==> config.mk <==
export PLATFORM = asap7
export DESIGN_NAME = sc_lane_scroll_ctrl
export DESIGN_NICKNAME = d
export VERILOG_FILES = /design/src/rtl/sc_lane_scroll_pkg.sv /design/src/rtl/sc_lane_scroll_timer.sv /design/src/rtl/sc_lane_scroll_ctrl.sv
export SDC_FILE = /design/constraint.sdc
export NUM_CORES = 1
export LEC_CHECK = 0
export BUFFER_PORTS_ARGS = -buffer_cell BUFx2_ASAP7_75t_R
export CAP_MARGIN = 5
export CORE_AREA = 1 1 18 18.2
export CORNER = TC
export CTS_BUF_LIST = BUFx16f_ASAP7_75t_R
export DETAILED_ROUTE_END_ITERATION = 10
export DIE_AREA = 0 0 19 19.2
export GPL_ROUTABILITY_DRIVEN = 0
export GPL_TIMING_DRIVEN = 0
export PLACE_DENSITY_LB_ADDON = 0.05
export SLEW_MARGIN = 0
export SYNTH_ARGS = -nofsm -noshare
export SYNTH_HDL_FRONTEND = slang
export SYNTH_HIERARCHICAL = 1
export SYNTH_MINIMUM_KEEP_SIZE = 0
export SYNTH_SLANG_ARGS = --single-unit
export TNS_END_PERCENT = 20
==> constraint.sdc <==
# times in ps, capacitances in fF
create_clock -name SC_LANE_SCROLL_CTRL_CLOCK_50 -period 910 [get_ports SC_LANE_SCROLL_CTRL_CLOCK_50]
set_clock_uncertainty 5 [all_clocks]
set_input_delay 273 -clock SC_LANE_SCROLL_CTRL_CLOCK_50 [delete_from_list [all_inputs] [get_ports SC_LANE_SCROLL_CTRL_CLOCK_50]]
set_output_delay 273 -clock SC_LANE_SCROLL_CTRL_CLOCK_50 [all_outputs]
set_load 0.5 [all_outputs]
==> src/rtl/sc_lane_scroll_pkg.sv <==
// Shared types and tables for the lane scroll controller: FSM encoding,
// per-level base timer limits and the lane shift-select codes.
package sc_lane_scroll_pkg;

    localparam int unsigned BASE_W  = 25;
    localparam int unsigned LVL_W   = 3;
    localparam int unsigned SHIFT_W = 2;
    localparam int unsigned STATE_W = 2;

    localparam logic [LVL_W-1:0] LVL_MAX = LVL_W'(5);

    typedef enum logic [STATE_W-1:0] {
        ST_RESET = 2'd0,
        ST_CHECK = 2'd1,
        ST_RUN   = 2'd2,
        ST_PAUSE = 2'd3
    } state_e;

    localparam logic [SHIFT_W-1:0] SHIFT_HOLD  = 2'b11;
    localparam logic [SHIFT_W-1:0] SHIFT_LEFT  = 2'b10;
    localparam logic [SHIFT_W-1:0] SHIFT_RIGHT = 2'b01;

    // Unshifted timer limit for a latched level; level 0 never runs the timers.
    function automatic logic [BASE_W-1:0] base_limit(input logic [LVL_W-1:0] lvl);
        logic [BASE_W-1:0] lim;
        lim = '0;
        case (lvl)
            3'd1:    lim = 25'h1FFFFFF;
            3'd2:    lim = 25'h1E00000;
            3'd3:    lim = 25'h1800000;
            3'd4:    lim = 25'h1000000;
            3'd5:    lim = 25'h0FFFFFF;
            default: lim = '0;
        endcase
        return lim;
    endfunction

    function automatic logic [LVL_W-1:0] sat_level(input logic [LVL_W-1:0] lvl);
        return (lvl > LVL_MAX) ? LVL_MAX : lvl;
    endfunction

endpackage

==> src/rtl/sc_lane_scroll_timer.sv <==
// One scroll lane: free-running limit counter with a registered shift pulse
// and direction code produced the cycle after the counter hits its limit.
module sc_lane_scroll_timer
    import sc_lane_scroll_pkg::*;
#(
    parameter int unsigned CNT_W = 25
) (
    input  logic               clk,
    input  logic               rst_n,
    input  logic               cnt_en,
    input  logic               cnt_clr,
    input  logic               tick_en,
    input  logic               dir,
    input  logic [CNT_W-1:0]   limit,
    output logic               tick,
    output logic [SHIFT_W-1:0] shift
);

    logic [CNT_W-1:0]   cnt_q, cnt_d;
    logic               tick_q, tick_d;
    logic [SHIFT_W-1:0] shift_q, shift_d;
    logic               match_c;

    always_comb begin
        match_c = cnt_en && (cnt_q == limit);
        cnt_d   = cnt_q;
        if (cnt_clr) begin
            cnt_d = '0;
        end else if (cnt_en) begin
            cnt_d = match_c ? '0 : cnt_q + CNT_W'(1);
        end
        // A match is only turned into a shift when the lane keeps running.
        tick_d  = match_c && tick_en;
        shift_d = SHIFT_HOLD;
        if (tick_d) begin
            shift_d = dir ? SHIFT_LEFT : SHIFT_RIGHT;
        end
    end

    always_ff @(posedge clk or negedge rst_n) begin
        if (!rst_n) begin
            cnt_q   <= '0;
            tick_q  <= 1'b0;
            shift_q <= SHIFT_HOLD;
        end else begin
            cnt_q   <= cnt_d;
            tick_q  <= tick_d;
            shift_q <= shift_d;
        end
    end

    assign tick  = tick_q;
    assign shift = shift_q;

endmodule

==> src/rtl/sc_lane_scroll_ctrl.sv <==
// Multi-lane scroll controller: level/pause FSM driving LANES lane timers.
// Define SC_LANE_SCROLL_CTRL_STAGGER_EN to stagger lane limits by B>>3 per lane.
module sc_lane_scroll_ctrl
    import sc_lane_scroll_pkg::*;
#(
    parameter int unsigned LANES       = 4,
    parameter int unsigned CNT_W       = 25,
    parameter int unsigned LIMIT_SHIFT = 0
) (
    input  logic                 SC_LANE_SCROLL_CTRL_CLOCK_50,
    input  logic                 SC_LANE_SCROLL_CTRL_RESET_InLow,
    input  logic [LVL_W-1:0]     SC_LANE_SCROLL_CTRL_level_InBus,
    input  logic                 SC_LANE_SCROLL_CTRL_pause_InLow,
    input  logic [LANES-1:0]     SC_LANE_SCROLL_CTRL_dir_InBus,
    output logic                 SC_LANE_SCROLL_CTRL_clear_OutLow,
    output logic [2*LANES-1:0]   SC_LANE_SCROLL_CTRL_shiftselection_OutBus,
    output logic [LANES-1:0]     SC_LANE_SCROLL_CTRL_tick_OutBus,
    output logic [STATE_W-1:0]   SC_LANE_SCROLL_CTRL_state_OutBus
);

    logic clk;
    logic rst_n;
    assign clk   = SC_LANE_SCROLL_CTRL_CLOCK_50;
    assign rst_n = SC_LANE_SCROLL_CTRL_RESET_InLow;

    state_e           state_q, state_d;
    logic [LVL_W-1:0] lvl_q, lvl_d;
    logic             clear_q, clear_d;
    logic [LVL_W-1:0] lvl_sat_c;
    logic             run_c;
    logic             clr_c;
    logic             fire_c;
    logic [CNT_W-1:0] base_c;

    assign lvl_sat_c = sat_level(SC_LANE_SCROLL_CTRL_level_InBus);

    always_comb begin
        state_d = state_q;
        lvl_d   = lvl_q;
        case (state_q)
            ST_RESET: begin
                if (SC_LANE_SCROLL_CTRL_level_InBus != '0) begin
                    state_d = ST_CHECK;
                end
            end
            ST_CHECK: begin
                lvl_d   = lvl_sat_c;
                state_d = (SC_LANE_SCROLL_CTRL_level_InBus == '0) ? ST_RESET : ST_RUN;
            end
            ST_RUN, ST_PAUSE: begin
                // Saturated comparison keeps 6/7 from retriggering CHECK against a latched 5.
                if (SC_LANE_SCROLL_CTRL_level_InBus == '0) begin
                    state_d = ST_RESET;
                end else if (lvl_sat_c != lvl_q) begin
                    state_d = ST_CHECK;
                end else begin
                    state_d = SC_LANE_SCROLL_CTRL_pause_InLow ? ST_RUN : ST_PAUSE;
                end
            end
            default: state_d = ST_RESET;
        endcase
        clear_d = (state_d != ST_RESET);
        run_c   = (state_q == ST_RUN);
        clr_c   = (state_q == ST_CHECK) || (state_q == ST_RESET);
        fire_c  = run_c && (state_d == ST_RUN);
    end

    always_ff @(posedge clk or negedge rst_n) begin
        if (!rst_n) begin
            state_q <= ST_RESET;
            lvl_q   <= '0;
            clear_q <= 1'b0;
        end else begin
            state_q <= state_d;
            lvl_q   <= lvl_d;
            clear_q <= clear_d;
        end
    end

    assign base_c = CNT_W'(base_limit(lvl_q)) >> LIMIT_SHIFT;

    for (genvar i = 0; i < LANES; i++) begin : g_lane
        logic [CNT_W-1:0] limit_c;
`ifdef SC_LANE_SCROLL_CTRL_STAGGER_EN
        assign limit_c = base_c - CNT_W'(i) * (base_c >> 3);
`else
        assign limit_c = base_c;
`endif
        sc_lane_scroll_timer #(
            .CNT_W (CNT_W)
        ) u_timer (
            .clk     (clk),
            .rst_n   (rst_n),
            .cnt_en  (run_c),
            .cnt_clr (clr_c),
            .tick_en (fire_c),
            .dir     (SC_LANE_SCROLL_CTRL_dir_InBus[i]),
            .limit   (limit_c),
            .tick    (SC_LANE_SCROLL_CTRL_tick_OutBus[i]),
            .shift   (SC_LANE_SCROLL_CTRL_shiftselection_OutBus[2*i +: 2])
        );
    end

    assign SC_LANE_SCROLL_CTRL_clear_OutLow = clear_q;
    assign SC_LANE_SCROLL_CTRL_state_OutBus = state_q;

endmodule
# Word level (Yosys, flattened, before mapping)
# Index checks and enable logic that the tools add are counted.
# classes
addsub	4
magnitude_cmp	1
n_eq_ne	14
mux	28
reduce_logical	16
# op_table
operator	n
$mux W25	12
$pmux W25 S5	1
$add A25 B1 Y25 const B	4
$eq A25 B25 Y1	4
$mux W2	12
$logic_and A1 B1 Y1	9
$eq A2 B2 Y1 const B	3
$eq A3 B2 Y1 const B	2
$eq A3 B3 Y1 const B	2
$pmux W2 S3	1
$reduce_bool A2 Y1	2
$eq A3 B1 Y1 const B	1
$gt A3 B3 Y1 const B	1
$logic_not A3 Y1	1
$mux W3	1
$ne A3 B3 Y1	1
$reduce_bool A3 Y1	1
$eq A2 B1 Y1 const B	1
$logic_not A2 Y1	1
$reduce_or A2 Y1	1
$logic_or A1 B1 Y1	1
$mux W1	1
# totals
register_bits	118

# Logic depth before layout (Yosys ltp)
# Gate-level depths: netlist of the first run.
# depth
word_depth	10
ltp_mapped	9

# Cells and area by module
# The synthesis of the first run kept the hierarchy.
# by_module_without_submodules
mod	n_inst	cells_per_inst	area_per_inst_um2
sc_lane_scroll_timer	4	170	25.646
sc_lane_scroll_ctrl	1	43	5.511

# Worst setup path after synthesis of the first run
# Ideal clock, no wire load.
# synth_path
path_type	reg2reg
start	reg lvl_q[0]
end	reg g_lane[0].u_timer.tick_q
t_arrival_ps	593.6
setup_slack_ps	291.3
stages_incl_launch_ff	10
path_buffers	2
cell_sequence	DFFASRHQNx1 -> INVx3 -> AND2x2 -> AO21x1 -> XNOR2x2 -> OR4x1 -> OR5x1 -> BUFx6f -> BUFx6f -> NOR2x1
# synth_via
elab_cells_between_ends	15
# synth_lines
item	line_no	source
start, declared	sc_lane_scroll_ctrl.sv:27	logic [LVL_W-1:0] lvl_q, lvl_d;
start signal, assigned	sc_lane_scroll_ctrl.sv:75	lvl_q <= lvl_d;
$eq A3 B3 Y1, or another cell as far along	sc_lane_scroll_pkg.sv:27	case (lvl)
$pmux W25 S5 (*)	sc_lane_scroll_pkg.sv:27	
named net base_c[0]	sc_lane_scroll_ctrl.sv:33	logic [CNT_W-1:0] base_c;
$eq A25 B25 Y1 (*)	sc_lane_scroll_timer.sv:25	match_c = cnt_en && (cnt_q == limit);
$logic_and A1 B1 Y1 (*)	sc_lane_scroll_timer.sv:25	
$logic_and A1 B1 Y1 (*)	sc_lane_scroll_timer.sv:33	tick_d = match_c && tick_en;
named net g_lane[0].u_timer.tick_d	sc_lane_scroll_timer.sv:20	logic tick_q, tick_d;
end signal, assigned	sc_lane_scroll_timer.sv:47	tick_q <= tick_d;
end, declared	sc_lane_scroll_timer.sv:20	
# The timed path passes the listed nets; every way through them passes the cells marked *.
# A chain may end at the register's enable or synchronous reset.

# Worst setup path after layout of the first run
# layout_path
start	reg state_q[1] (netlist: SC_LANE_SCROLL_CTRL_state_OutBus[1])
end	out SC_LANE_SCROLL_CTRL_state_OutBus[1]
# layout_lines
item	line_no	source
start, declared	sc_lane_scroll_ctrl.sv:26	state_e state_q, state_d;
start signal, assigned	sc_lane_scroll_ctrl.sv:74	state_q <= state_d;
end, declared	sc_lane_scroll_ctrl.sv:18	output logic [STATE_W-1:0] SC_LANE_SCROLL_CTRL_state_OutBus
# No word-level cell between the ends.

==> summary.txt, run 1 <==
Setup path
  – CP endpoint kind: primary output
  – CP startpoint: SC_LANE_SCROLL_CTRL_state_OutBus[1]
  – Worst reg2reg startpoint: lvl_q[0]
  – Crit path DAT: 227 ps
  – CP endpoint: SC_LANE_SCROLL_CTRL_state_OutBus[1]
  – Startpoint class of the critical path: register
  – Reg-to-reg endpoint: g_lane[1].u_timer/cnt_q[22]
  – Kind of critical path: reg -> out
  – R2R cell count: 10
  – R2r setup slk: 430 ps
  – Critical Path Fanout Max: 11
  – WP data required: 632 ps

Timing
  – TNS Setup: 0 ps
  – Final Hold Fails: 0
  – Rel. slew slack: 57.8%
  – Final setup fails: 0
  – Final period utilization: 55.5%
  – Peak Freq: 1980 MHz
  – Min Tclk post-route: 505 ps
  – Worst slew pin tran: 135 ps
  – Final Max Slew Viols: 0
  – Unrepaired setup endpoints after global routing: no

Finish
  – Final net count: 895
  – Filler Cells Inserted: 1,419
  – Share of layout cells above drive strength 1: 28.2%
  – Layout area overhead: 17.5%
  – Antenna Diode Count: 0
  – Commonest non-fill, non-tap cells in the layout: DFFASRHQNx1, TIEHIx1, OR3x1

Clocking
  – CTS buffer count: 17
  – Clock buffer depth: 2
  – CTS tree: done
  – # H-tree levels: 4
  – Clock root cell: BUFx16f
  – Number of clock sinks: 118
  – Postcts setup bufs: 0
  – Clock Pin Slew Worst Setup and Hold Paths: 12 ps
  – Hold-fix buffers, CTS: 0
  – Worst skew pair latency: 62 ps
  – Post-CTS Resized: 0

Yosys
  – Largest family of logic cells by synthesized area: simple AND/OR/NAND/NOR gates
  – Seq/Total Area, Yosys: 41.4%
  – XOR/XNOR Fraction of Synth Area: 11.6%
  – Post-synthesis adder-cell area fraction: 0%
  – Syn Std Cell Area: 108 um2
  – Syn Inst Count: 723
  – Simple-gate share of the synthesized area: 30.4%
  – Synth cell types: 34
  – Compound-Gate Fraction of Synth Area: 11.0%
  – Synth warn: 36
  – Yosys reg bits: 118
  – Mean Syn Cell Area: 0.150 um2

Route
  – First DRT Iteration DRCs: 167
  – TritonRoute pass-1 iters: 4
  – Drt wl/cell: 2.32 um
  – M2 wire length: 1010 um
  – Vias: 7,682
  – DRC violations left: 0
  – Total length of routed M4 wires: 131 um
  – M3 wire length: 1200 um
  – Via-per-instance ratio: 7.51
  – Remaining antenna violation count: 0
  – Final wirelength: 2380 um

Floorplanning
  – Core Box Area: 288 um2
  – Chip Height: 19.2 um
  – Num rows: 63
  – Io pins: 25
  – Initial core utilization: 37.5%
  – Die span in x: 19 um
  – Die footprint: 365 um2

Power and ir drop
  – PwrDens: 4470 nW/um2
  – P_leak: 95.0 nW
  – IR drop worst, VDD: 0.00199 V
  – Tot Pwr: 568 uW

Place
  – Number of port buffers: 24
  – Dpl hpwl: 1650 um

Global route
  – Gr usage total: 8.04%
  – First-pass GRT wire length: 3740 um
  – Total congestion overflow: 0
  – Vias in the first global route: 7,200
  – Pin count of the biggest net entering global routing: 51

Worst hold path
  – Hold/Removal Path Class: reg -> reg

Outcome
  – Status: finished clean

Run
  – Max Cap Viol: 0
-- how the worst min path moves through the flow --
stage	start	end	slack (ps)	depth (start not counted)
4_1_cts	g_lane[1].u_timer/cnt_q[12]	g_lane[1].u_timer/cnt_q[12]	75	2
6_report	g_lane[1].u_timer/cnt_q[12]	g_lane[1].u_timer/cnt_q[12]	75	2
3_3_place_gp	g_lane[1].u_timer/cnt_q[12]	g_lane[1].u_timer/cnt_q[12]	75	2
2_1_floorplan	g_lane[0].u_timer/cnt_q[12]	g_lane[0].u_timer/cnt_q[12]	72	2
3_5_place_dp	g_lane[1].u_timer/cnt_q[12]	g_lane[1].u_timer/cnt_q[12]	76	2
5_1_grt	g_lane[1].u_timer/cnt_q[12]	g_lane[1].u_timer/cnt_q[12]	77	2
-- cell usage after synthesis, drive strengths merged --
library cell | instances | area, um2
XNOR2 | 42 | 6.81
OAI21 | 24 | 2.80
NOR2 | 24 | 2.10
AND4 | 62 | 6.93
XOR2 | 36 | 5.77
AO221 | 12 | 1.75
AO21 | 19 | 1.68
AO32 | 1 | 0.117
DFFASRHQN | 118 | 44.7
TIEHI | 5 | 0.219
OAI22 | 20 | 2.92
AOI21 | 1 | 0.117
OA21 | 3 | 0.306
INV | 52 | 2.33
OR4 | 56 | 5.72
AO22 | 16 | 2.10
BUF | 33 | 3.51
NAND2 | 38 | 3.32
OR3 | 71 | 6.27
OR2 | 21 | 1.84
AND3 | 41 | 3.70
OA211 | 1 | 0.117
AND2 | 7 | 0.612
OR5 | 20 | 2.33
-- metal layers --
metal / vias to the layer above / track usage [%] / part of all wire (%)
M1: 2856 / - / -
M2: 4489 / 19.3 / 43
M3: 311 / 16.5 / 51
M4: 26 / 1.78 / 5.5
M5: 0 / 1.57 / 1.2
M6: 0 / 0 / 0
M7: - / 0 / 0
-- critical path, cell delays in order, from the launching register on --
cell and delay, ps:
DFFASRHQNx1 110, INVx2 27, BUFx2 27
-- through the flow --
step | area [um2] | util, % | std cells | hold slack [ps] | setup WS, ps
floorplan | 113 | - | 836 | 72.0 | 291
global placement | 118 | 41.1 | 986 | 75.0 | 230
detailed placement | 121 | 41.8 | 992 | 75.6 | 415
CTS | 127 | 44.0 | 1023 | 75.5 | 400
global route | 127 | 44.0 | 1023 | 76.8 | 392
finish | 127 | 44.0 | 1023 | 74.7 | 405
-- kinds of logic (layout without fill, tap and decap cells) --
family / count (synthesis) / in the layout
compound gates: 97 / 97
flops: 118 / 118
buf+inv: 85 / 146
simple gates: 340 / 340
xor+xnor: 78 / 78
other cells: 5 / 118
-- state kept, by name (all words and copies together), names as in the netlist --
register and cells:
SC_LANE_SCROLL_CTRL_state_OutBus 2, lvl_q 3, g_lane.u_timer/shift 8, g_lane.u_timer/tick 4, g_lane.u_timer/cnt_q 100, SC_LANE_SCROLL_CTRL_clear_OutLow 1
-- power by group --
group / switching (mW) / internal (mW) / leakage [nW]
Sequential: 0.0106 / 0.103 / 17.4
Combinational: 0.134 / 0.112 / 68.0
Clock: 0.0768 / 0.131 / 9.54
Total: 0.221 / 0.346 / 95.0
-- cell type report --
class	count	area, um2	area share [%]
Inverter	52	2.33	1.84
Clock inverter	14	0.889	0.700
Multi-Input combinational cell	515	57.3	45.1
Tap cell	126	3.67	2.89
Clock buffer	17	5.45	4.29
Tie cell	118	5.16	4.06
Sequential cell	118	44.7	35.2
Timing Repair Buffer	30	3.94	3.10
Buffer	33	3.51	2.77
No activity file was read; power rests on OpenSTA's default activity.
==> inputs of run 2 (changes only) <==
--- a/config.mk
+++ b/config.mk
@@ -5,13 +5,14 @@
 export SDC_FILE = /design/constraint.sdc
 export NUM_CORES = 1
 export LEC_CHECK = 0
+export ABC_AREA = 1
 export BUFFER_PORTS_ARGS = -buffer_cell BUFx2_ASAP7_75t_R
 export CAP_MARGIN = 5
-export CORE_AREA = 1 1 18 18.2
+export CORE_AREA = 1 1 20.4 20.6
 export CORNER = TC
 export CTS_BUF_LIST = BUFx16f_ASAP7_75t_R
 export DETAILED_ROUTE_END_ITERATION = 10
-export DIE_AREA = 0 0 19 19.2
+export DIE_AREA = 0 0 21.4 21.6
 export GPL_ROUTABILITY_DRIVEN = 0
 export GPL_TIMING_DRIVEN = 0
 export PLACE_DENSITY_LB_ADDON = 0.05
==> constraint.sdc (replaced) <==
# times in ps, capacitances in fF
create_clock -name SC_LANE_SCROLL_CTRL_CLOCK_50 -period 430 [get_ports SC_LANE_SCROLL_CTRL_CLOCK_50]
set_clock_uncertainty 5 [all_clocks]
set_input_delay 129 -clock SC_LANE_SCROLL_CTRL_CLOCK_50 [delete_from_list [all_inputs] [get_ports SC_LANE_SCROLL_CTRL_CLOCK_50]]
set_output_delay 129 -clock SC_LANE_SCROLL_CTRL_CLOCK_50 [all_outputs]
set_load 0.5 [all_outputs]
==> summary.txt, run 2 <==
Clocking
  – Clock buffer depth: 2
  – CTS tree: done
  – Worst skew pair latency: 61 ps
  – Clock Pin Slew Worst Setup and Hold Paths: 12 ps
  – # H-tree levels: 4
  – CTS buffer count: 17
  – Hold-fix buffers, CTS: 0
  – Number of clock sinks: 118
  – Clock root cell: BUFx16f

Timing
  – Final Hold Fails: 0
  – Final setup fails: 0
  – Min Tclk post-route: 428 ps
  – Peak Freq: 2340 MHz
  – Unrepaired setup endpoints after global routing: yes
  – Worst slew pin tran: 90.3 ps
  – Rel. slew slack: 71.8%
  – Worst Slack Setup Final: 2.26 ps
  – Final period utilization: 99.5%
  – Final Max Slew Viols: 0
  – Worst hold margin: 71.4 ps

Yosys
  – Synth cell types: 34
  – Top cells by area, synth: DFFASRHQNx1, NOR2x1, NAND2x1
  – Async S/R FF share, synth: 100%
  – Syn Std Cell Area: 141 um2
  – Yosys reg bits: 118
  – Most instantiated cells after synthesis: NOR2x1, NAND2x1, INVx1
  – Seq/Total Area, Yosys: 31.8%
  – Yosys top cell by area: DFFASRHQNx1
  – Syn Inst Count: 1,119
  – Yosys top cell area share: 31.8%
  – Mean Syn Cell Area: 0.126 um2
  – Synth warn: 36
  – Most used DFF post-synth: DFFASRHQNx1
  – Top-count cell post-synth: NOR2x1

Finish
  – Commonest non-fill, non-tap cell in the layout: NOR2x1
  – Commonest non-fill, non-tap cells in the layout: NOR2x1, INVx1, NAND2x1
  – Final net count: 1,343
  – Fin util: 44.6%
  – Max reg flops: 100
  – Layout area overhead: 19.1%
  – Biggest register: g_lane.u_timer/cnt_q
  – Antenna Diode Count: 0
  – Share of layout cells above drive strength 1: 24.2%
  – Final instance area: 168 um2
  – Filler Cells Inserted: 2,042

Floorplanning
  – Num rows: 72
  – Die footprint: 462 um2
  – Die span in x: 21.4 um
  – Chip Height: 21.6 um
  – Io pins: 25
  – Initial core utilization: 37.4%
  – Core Box Area: 376 um2

Run
  – Max Cap Viol: 0

Route
  – DRC violations left: 0
  – Remaining antenna violation count: 0
  – TritonRoute pass-1 iters: 3
  – Drt wl/cell: 1.93 um
  – First DRT Iteration DRCs: 136
  – Via-per-instance ratio: 6.17
  – Vias: 9,187
  – Final wirelength: 2880 um

Global route
  – Vias in the first global route: 8,365
  – Gr usage total: 7.70%
  – Total congestion overflow: 0
  – Pin count of the biggest net entering global routing: 54
  – First-pass GRT wire length: 4430 um

Setup path
  – CP endpoint kind: register
  – R2R cell count: 14
  – Startpoint class of the critical path: register
  – Kind of critical path: reg -> reg
  – Crit path DAT: 463 ps
  – WP data required: 465 ps
  – Critical Path Fanout Max: 8

Place
  – Dpl ws: -192 ps
  – Dpl hpwl: 2070 um
  – Post-DP Area: 155 um2
  – Number of port buffers: 24

Power and ir drop
  – Tot Pwr: 1.71 mW
  – P_leak: 131 nW
  – PwrDens: 10,200 nW/um2
  – IR drop worst, VDD: 0.00547 V

Worst hold path
  – Hold/Removal Path Class: in -> async

Outcome
  – Status: finished clean
## run 2: cell types whose count changed after synthesis, sizes merged, moves of 24 or more
cell,before,now
AND2,7,68
AND4,62,8
OR3,71,16
NAND3,0,33
NOR2,24,240
INV,52,167
OR4,56,4
NAND2,38,160
OAI21,24,48
## run 2: power by group
| part | leakage (nW) | internal [mW] | switching, mW |
|---|---|---|---|
| logic | 104 | 0.452 | 0.562 |
| clock network | 9.85 | 0.281 | 0.175 |
| registers | 17.4 | 0.217 | 0.0214 |
## run 2: area by class of cell
cell class,count,area (um2),area share (%)
Multi-Input combinational cell,805,85.8,51.2
Clock inverter,15,1.09,0.653
Sequential cell,118,44.7,26.7
Buffer,24,3.21,1.91
Timing Repair Buffer,82,10.3,6.14
Inverter,167,7.68,4.58
Tap cell,144,4.20,2.51
Clock buffer,17,5.45,3.25
Tie cell,118,5.16,3.08
## run 2: final timing paths
kind | start | end | slack, ps
setup / recovery | lvl_q[1] | g_lane[3].u_timer/cnt_q[10] | 2
hold / removal | SC_LANE_SCROLL_CTRL_RESET_InLow | g_lane[1].u_timer/cnt_q[11] | 71
setup reg to reg | lvl_q[1] | g_lane[3].u_timer/cnt_q[10] | 2
hold reg to reg | SC_LANE_SCROLL_CTRL_state_OutBus[0] | lvl_q[2] | 81
max in group asynchronous | SC_LANE_SCROLL_CTRL_RESET_InLow | g_lane[2].u_timer/shift[0] | 240
min in group SC_LANE_SCROLL_CTRL_CLOCK_50 | SC_LANE_SCROLL_CTRL_dir_InBus[0] | g_lane[0].u_timer/shift[0] | 74
## run 2: logic make-up after synthesis
kind of cell              after synthesis  share of synthesized area (%)
AOI/OAI and AO/OA                     142                           11.7
xor gates and xnor gates               79                           9.02
buffers and inverters                 191                           7.73
DFF                                   118                           31.8
other                                   5                          0.155
and+or+nand+nor                       584                           39.6
## run 2: what timing repair did
item                       CTS  global route
setup endpoints to repair  113            69
gates resized for setup      5            24
setup buffers               19            26
pin swaps                    6            24
gates cloned                 0             4
## run 2: worst max-delay path, stage by stage, from the launching register on
cell,delay (ps)
DFFASRHQNx1,64
INVx2,17
NOR2x2,20
BUFx16f,27
AO21x2,27
OA21x2,27
BUFx6f,22
XOR2x2,28
NAND2x2,16
NOR2x1,13
NAND2x1,22
NOR2x1,21
AOI21x1,33
BUFx6f,33
AND2x4,23
## run 2: metal layers
layer | up-vias | track usage [%] | wire length (um) | part of all wire [%]
M2 | 5198 | 18.8 | 1320 | 46
M7 | - | 0 | 0 | 0
M1 | 3781 | - | - | -
M3 | 178 | 15.5 | 1420 | 49
M5 | 0 | 1.65 | 38 | 1.3
M6 | 0 | 0 | 0 | 0
M4 | 30 | 1.54 | 102 | 3.5
## run 2: through the flow
stage	std cells	TNS, ps
CTS	1460	0
detailed placement	1409	-17409
floorplan	1232	-37752
global route	1490	-225
finish	1490	0
global placement	1400	-51659
